**src/rtl/mem_bus_responder_pkg.sv**
```systemverilog
// Shared definitions for the memory-bus responder: address map, FSM encoding
// and the wait-count selector.
package mem_bus_responder_pkg;

    localparam logic [15:0] MAP_RAM_BASE = 16'h0100;
    localparam int          WAIT_W       = 4;

    typedef enum logic [1:0] {
        ST_IDLE   = 2'd0,
        ST_WAIT   = 2'd1,
        ST_ACCESS = 2'd2,
        ST_ACK    = 2'd3
    } state_t;

    function automatic logic [WAIT_W-1:0] wait_count(
        input logic              is_write,
        input logic [WAIT_W-1:0] rd_wait,
        input logic [WAIT_W-1:0] wr_wait
    );
        return is_write ? wr_wait : rd_wait;
    endfunction

endpackage

```
**src/rtl/mem_bus_responder_sp_ram.sv**
```systemverilog
// Single-port synchronous byte RAM: one write-or-read per enabled cycle.
// Read data is registered and holds until the next enabled read.
module mem_bus_responder_sp_ram #(
    parameter int DEPTH = 256,
    parameter int AW    = 8
) (
    input  logic          clk,
    input  logic          en_i,
    input  logic          we_i,
    input  logic [AW-1:0] addr_i,
    input  logic [7:0]    wdata_i,
    output logic [7:0]    rdata_o
);

    logic [7:0] mem [DEPTH];
    logic [7:0] rdata_q;

    always_ff @(posedge clk) begin
        if (en_i) begin
            if (we_i) begin
                mem[addr_i] <= wdata_i;
            end else begin
                rdata_q <= mem[addr_i];
            end
        end
    end

    assign rdata_o = rdata_q;

endmodule

```
**src/rtl/mem_bus_responder.sv**
```systemverilog
// Memory-side bus target: decodes the RAM window, inserts programmable wait
// states and completes each access with a 4-phase req/ready handshake.
module mem_bus_responder
    import mem_bus_responder_pkg::*;
#(
    parameter logic [15:0] RAM_BASE   = MAP_RAM_BASE,
    parameter int          RAM_DEPTH  = 256,
    parameter int          READ_WAIT  = 2,
    parameter int          WRITE_WAIT = 1
) (
    input  logic        clk,
    input  logic        reset,
    input  logic        req_i,
    input  logic        we_i,
    input  logic [15:0] addr_i,
    input  logic [7:0]  wdata_i,
    output logic [7:0]  rdata_o,
    output logic        ready_o,
    output logic        err_o,
    output logic        busy_o
);

    localparam int                AW      = (RAM_DEPTH > 1) ? $clog2(RAM_DEPTH) : 1;
    localparam logic [WAIT_W-1:0] RD_WAIT = WAIT_W'(READ_WAIT);
    localparam logic [WAIT_W-1:0] WR_WAIT = WAIT_W'(WRITE_WAIT);

    generate
        if (READ_WAIT < 0 || READ_WAIT > 15 || WRITE_WAIT < 0 || WRITE_WAIT > 15) begin : g_bad_wait
            $error("mem_bus_responder: READ_WAIT/WRITE_WAIT must be in 0..15");
        end
    endgenerate

    state_t            state_q, state_d;
    logic [WAIT_W-1:0] cnt_q, cnt_d;
    logic [7:0]        rdata_q, rdata_d;
    logic              ready_q, ready_d;
    logic              err_q, err_d;
    logic              busy_q, busy_d;

    logic              we_q, we_d;
    logic [AW-1:0]     off_q, off_d;
    logic [7:0]        wdata_q, wdata_d;

    logic [16:0]       diff;
    logic              hit;
    logic              ram_en;
    logic [7:0]        ram_rdata;

    // 17-bit offset keeps windows ending at 16'hFFFF from wrapping around.
    assign diff = {1'b0, addr_i} - {1'b0, RAM_BASE};
    assign hit  = (addr_i >= RAM_BASE) && (diff < 17'(RAM_DEPTH));

    // Gating with reset stops an access aborted on its ACCESS edge from committing.
    assign ram_en = (state_q == ST_ACCESS) && !reset;

    mem_bus_responder_sp_ram #(
        .DEPTH (RAM_DEPTH),
        .AW    (AW)
    ) u_ram (
        .clk     (clk),
        .en_i    (ram_en),
        .we_i    (we_q),
        .addr_i  (off_q),
        .wdata_i (wdata_q),
        .rdata_o (ram_rdata)
    );

    always_comb begin
        state_d = state_q;
        cnt_d   = cnt_q;
        rdata_d = rdata_q;
        ready_d = ready_q;
        err_d   = err_q;
        busy_d  = busy_q;
        we_d    = we_q;
        off_d   = off_q;
        wdata_d = wdata_q;

        case (state_q)
            ST_IDLE: begin
                if (req_i) begin
                    we_d    = we_i;
                    off_d   = diff[AW-1:0];
                    wdata_d = wdata_i;
                    busy_d  = 1'b1;
                    if (!hit) begin
                        err_d   = 1'b1;
                        state_d = ST_ACK;
                    end else begin
                        cnt_d   = wait_count(we_i, RD_WAIT, WR_WAIT);
                        state_d = (cnt_d != '0) ? ST_WAIT : ST_ACCESS;
                    end
                end
            end
            ST_WAIT: begin
                cnt_d = cnt_q - 1'b1;
                if (cnt_q <= 4'd1) begin
                    state_d = ST_ACCESS;
                end
            end
            ST_ACCESS: begin
                state_d = ST_ACK;
            end
            ST_ACK: begin
                // First ACK cycle raises ready and captures read data; only then may req release it.
                if (!ready_q) begin
                    ready_d = 1'b1;
                    if (!we_q && !err_q) begin
                        rdata_d = ram_rdata;
                    end
                end else if (!req_i) begin
                    ready_d = 1'b0;
                    err_d   = 1'b0;
                    busy_d  = 1'b0;
                    state_d = ST_IDLE;
                end
            end
            default: begin
                state_d = ST_IDLE;
            end
        endcase
    end

    always_ff @(posedge clk) begin
        if (reset) begin
            state_q <= ST_IDLE;
            cnt_q   <= '0;
            rdata_q <= 8'h00;
            ready_q <= 1'b0;
            err_q   <= 1'b0;
            busy_q  <= 1'b0;
        end else begin
            state_q <= state_d;
            cnt_q   <= cnt_d;
            rdata_q <= rdata_d;
            ready_q <= ready_d;
            err_q   <= err_d;
            busy_q  <= busy_d;
        end
    end

    // Request latch is pure data; it is only consulted after a fresh acceptance.
    always_ff @(posedge clk) begin
        we_q    <= we_d;
        off_q   <= off_d;
        wdata_q <= wdata_d;
    end

    assign rdata_o = rdata_q;
    assign ready_o = ready_q;
    assign err_o   = err_q;
    assign busy_o  = busy_q;

endmodule
```
**config.mk**
```make
export PLATFORM = ihp-sg13g2
export DESIGN_NAME = mem_bus_responder
export DESIGN_NICKNAME = d
export VERILOG_FILES = /design/src/rtl/mem_bus_responder_pkg.sv /design/src/rtl/mem_bus_responder_sp_ram.sv /design/src/rtl/mem_bus_responder.sv
export SDC_FILE = /design/constraint.sdc
export NUM_CORES = 2
export LEC_CHECK = 0
export BUFFER_PORTS_ARGS = -buffer_cell sg13g2_buf_4
export CORE_MARGIN = 20
export CORE_UTILIZATION = 45
export DETAILED_ROUTE_END_ITERATION = 7
export GPL_TIMING_DRIVEN = 0
export SLEW_MARGIN = 25
export SYNTH_ARGS = -nofsm -noshare
export SYNTH_HDL_FRONTEND = slang
export SYNTH_SLANG_ARGS = --single-unit
```
**constraint.sdc**
```tcl
create_clock -name clk -period 1.9 [get_ports clk]
set_input_delay 0.38 -clock clk [delete_from_list [all_inputs] [get_ports clk]]
set_output_delay 0.38 -clock clk [all_outputs]
set_load 0.1 [all_outputs]
```
==> summary.txt <==
Ys Warns - 1
Root Buffer - buf_16
Worst slack, placed - -3.12 ns
Slowest Stage Delay on Critical Path - 0.43 ns
Fmax - 0.389 GHz
Pwr dens - 605 nW/um^2
Crit path required time - 2.23 ns
Well Taps - 0
Critical Path Start Type - flip-flop
Final critical-path required period - 2.57 ns
Synth cell types - 39
Final setup fails - 1,612
Vias - 67.6k
Max-fanout violation count - 3
Pin slew with the least headroom to its limit - 0.681 ns
Routed WL - 605,000 um
Vias per cell - 6.91
Tot GR Track Use - 16.2%
Post-DP HPWL - 455,000 um
LEAKAGE - 12.9 uW
Post-route ant nets - 0
IO Pins - 39
Layout area overhead - 26.8%
Post-Route Skew - 0.0235 ns
Hold Violations, Final - 0
Min-Delay Path Class - input port to flip-flop
CP bufs+invs - 8
Period utilization - 135%
Vias in the first global route - 65.8k
Avg Inst Size Synth - 28.4 um^2
R2R depth - 14
Part of the Yosys area used for sequential elements - 55.7%
H-tree lvl count - 6
Gpl congestion - 0.568
Antenna violations before repair - 10
Layout net count - 9,792
Sinks on Clock Net - 2,090
Post-route setup slack - -0.670 ns
Levels on crit path - 14
Setup TNS Final - -208.16 ns
Critical-path maximum fanout - 8
Main synth FF type - dfrbpq_1
Core box area - 406,000 um^2
Cells after Synth - 6,480
Worst Hold Depth - 2
DRT Pass-1 Iters - 7
Worst EP arrival - 2.90 ns
Failing checks - max-fanout violations, negative setup slack
Largest net degree at the start of global routing - 17
CTS tree - built
I/O Buffers - 36
CTS Buf Count - 343
Area leader, netlist - dfrbpq_1
Critical path's slowest cell - o21ai_1
Share of cells above drive strength 1 - 16.5%
Die width - 679 um
Status - finished with violations
Worst skew pair latency - 0.48 ns
CTS clk-pin slew, worst paths - 0.03 ns
Slew margin rel. - 72.8%
Mapped Area - 184,000 um^2
Die ar. - 461,000 um^2
Critical Path, Cell by Cell - buf_16, buf_16, buf_16, buf_16, buf_1, buf_8, buf_16, buf_16, mux4_1, mux4_1, a22oi_1, a21oi_2, o21ai_1, a22oi_1
Drc violations - 0
Row count - 168
Drt wl/cell - 61.8 um
Initial Utilization - 45.3%
RSZ-0062 raised after global routing - yes
Most frequent cell after synthesis - mux2_1
Synthesized flop and latch total - 2,090
Max_cap viols - 0
Peak VDD IR - 0.0127 V
Cell family with most CP delay - compound AO/OA/AOI/OAI gates
DRT iter0 DRCs - 6,702
Max-slew violation count - 0
Longest Clk Path Bufs - 4
Global route total overflow - 0
First-pass GRT wire length - 768,000 um
Top cells by area, synth - dfrbpq_1 56%, mux2_1 21%, mux4_1 11%
Top-area cell type share of the netlist area - 55.7%
Most frequent CP cell - buf_16
Die height - 679 um
CP Class - flip-flop to flip-flop
Endpoint class of the critical path - flip-flop
Synth cell count leaders - 2,101 x mux2_1, 2,090 x dfrbpq_1, 547 x mux4_1, 285 x buf_8, 262 x buf_1
==> flip-flops by register name, summed over array words and instances (netlist names) <==
signal and flops:
ready_o 1, we_q 1, state_q 2, u_ram.mem 2048, wdata_q 8, rdata_o 8
off_q 8, err_o 1, u_ram.rdata_o 8, busy_o 1, cnt_q 4
==> layout make-up <==
class	count	area, um^2
Antenna cell	4	21.8
Buffer	788	15700
Clock buffer	362	16400
Clock inverter	1	5.44
Fill cell	19024	173000
Inverter	20	160
Multi-Input combinational cell	3576	68100
Sequential cell	2090	102000
Tie cell	2090	15200
Timing Repair Buffer	855	15100
==> per-stage QoR <==
step	power, uW	hold slack [ns]	utilization, %	area, um^2	instances
finish	141000	0.186	57.5	233000	9786
global route	143000	0.00362	57.5	233000	9782
CTS	139000	0.00279	56.1	228000	9584
detailed placement	93600	0.294	50.0	203000	9040
global placement	89700	0.294	49.2	199000	8605
floorplan	78300	0.266	-	199000	8569
==> metal layers <==
layer / track usage, % / wire, um
Metal2: 35.2 / 269000
Metal3: 26.7 / 271000
Metal5: 0.543 / 6990
Metal4: 3.56 / 57500
==> where the power goes <==
part           internal (uW)  switching [uW]  total (uW)
logic                  16500           19900       36300
clock network          27700           14500       42300
registers              61800             662       62500
==> cells in the final DEF, fill, tap and decap left out, drive strengths merged <==
| cell type | count |
|---|---|
| a21o | 5 |
| a21oi | 38 |
| a221oi | 14 |
| a22oi | 95 |
| and2 | 16 |
| and3 | 1 |
| and4 | 6 |
| antennanp | 4 |
| buf | 1990 |
| dfrbpq | 2090 |
| dlygate4sd3 | 15 |
| inv | 21 |
| mux2 | 2101 |
| mux4 | 547 |
| nand2 | 109 |
| nand2b | 95 |
| nand3 | 67 |
| nand3b | 3 |
| nand4 | 28 |
| nor2 | 295 |
| nor2b | 12 |
| nor3 | 19 |
| nor4 | 12 |
| o21ai | 108 |
| or2 | 3 |
| or3 | 1 |
| or4 | 1 |
| tiehi | 2090 |
==> timing repair <==
item	4_1_cts	5_1_grt
pin swaps	89	91
setup endpoints to repair	2067	1755
resized for setup	779	365
setup buffers	170	204
hold buffers	13	2
hold endpoints to repair	13	2
cloned	0	0
==> cells by family (layout without fill, tap and decap cells) <==
logic type / Yosys count / count (layout) / synth area share, %
AO/OA/AOI/OAI: 260 / 260 / 1.43
buffers and inverters: 813 / 2026 / 7.35
flip-flops: 2090 / 2090 / 55.7
multiplexers: 2648 / 2648 / 32.1
other: 1 / 2094 / 0.00395
AND/OR/NAND/NOR: 668 / 668 / 3.42
==> worst paths after layout <==
kind / end / slack (ns) / startpoint
setup reg to reg: u_ram.rdata_o[1]$_DFFE_PP_ / -0.67 / off_q[1]$_DFFE_PP_
hold / removal: we_q$_DFFE_PP_ / 0.19 / we_i
setup / recovery: u_ram.rdata_o[1]$_DFFE_PP_ / -0.67 / off_q[1]$_DFFE_PP_
hold reg to reg: rdata_o[3]$_SDFFE_PP0P_ / 0.30 / rdata_o[3]$_SDFFE_PP0P_
Power figures use the tool's default switching activity.
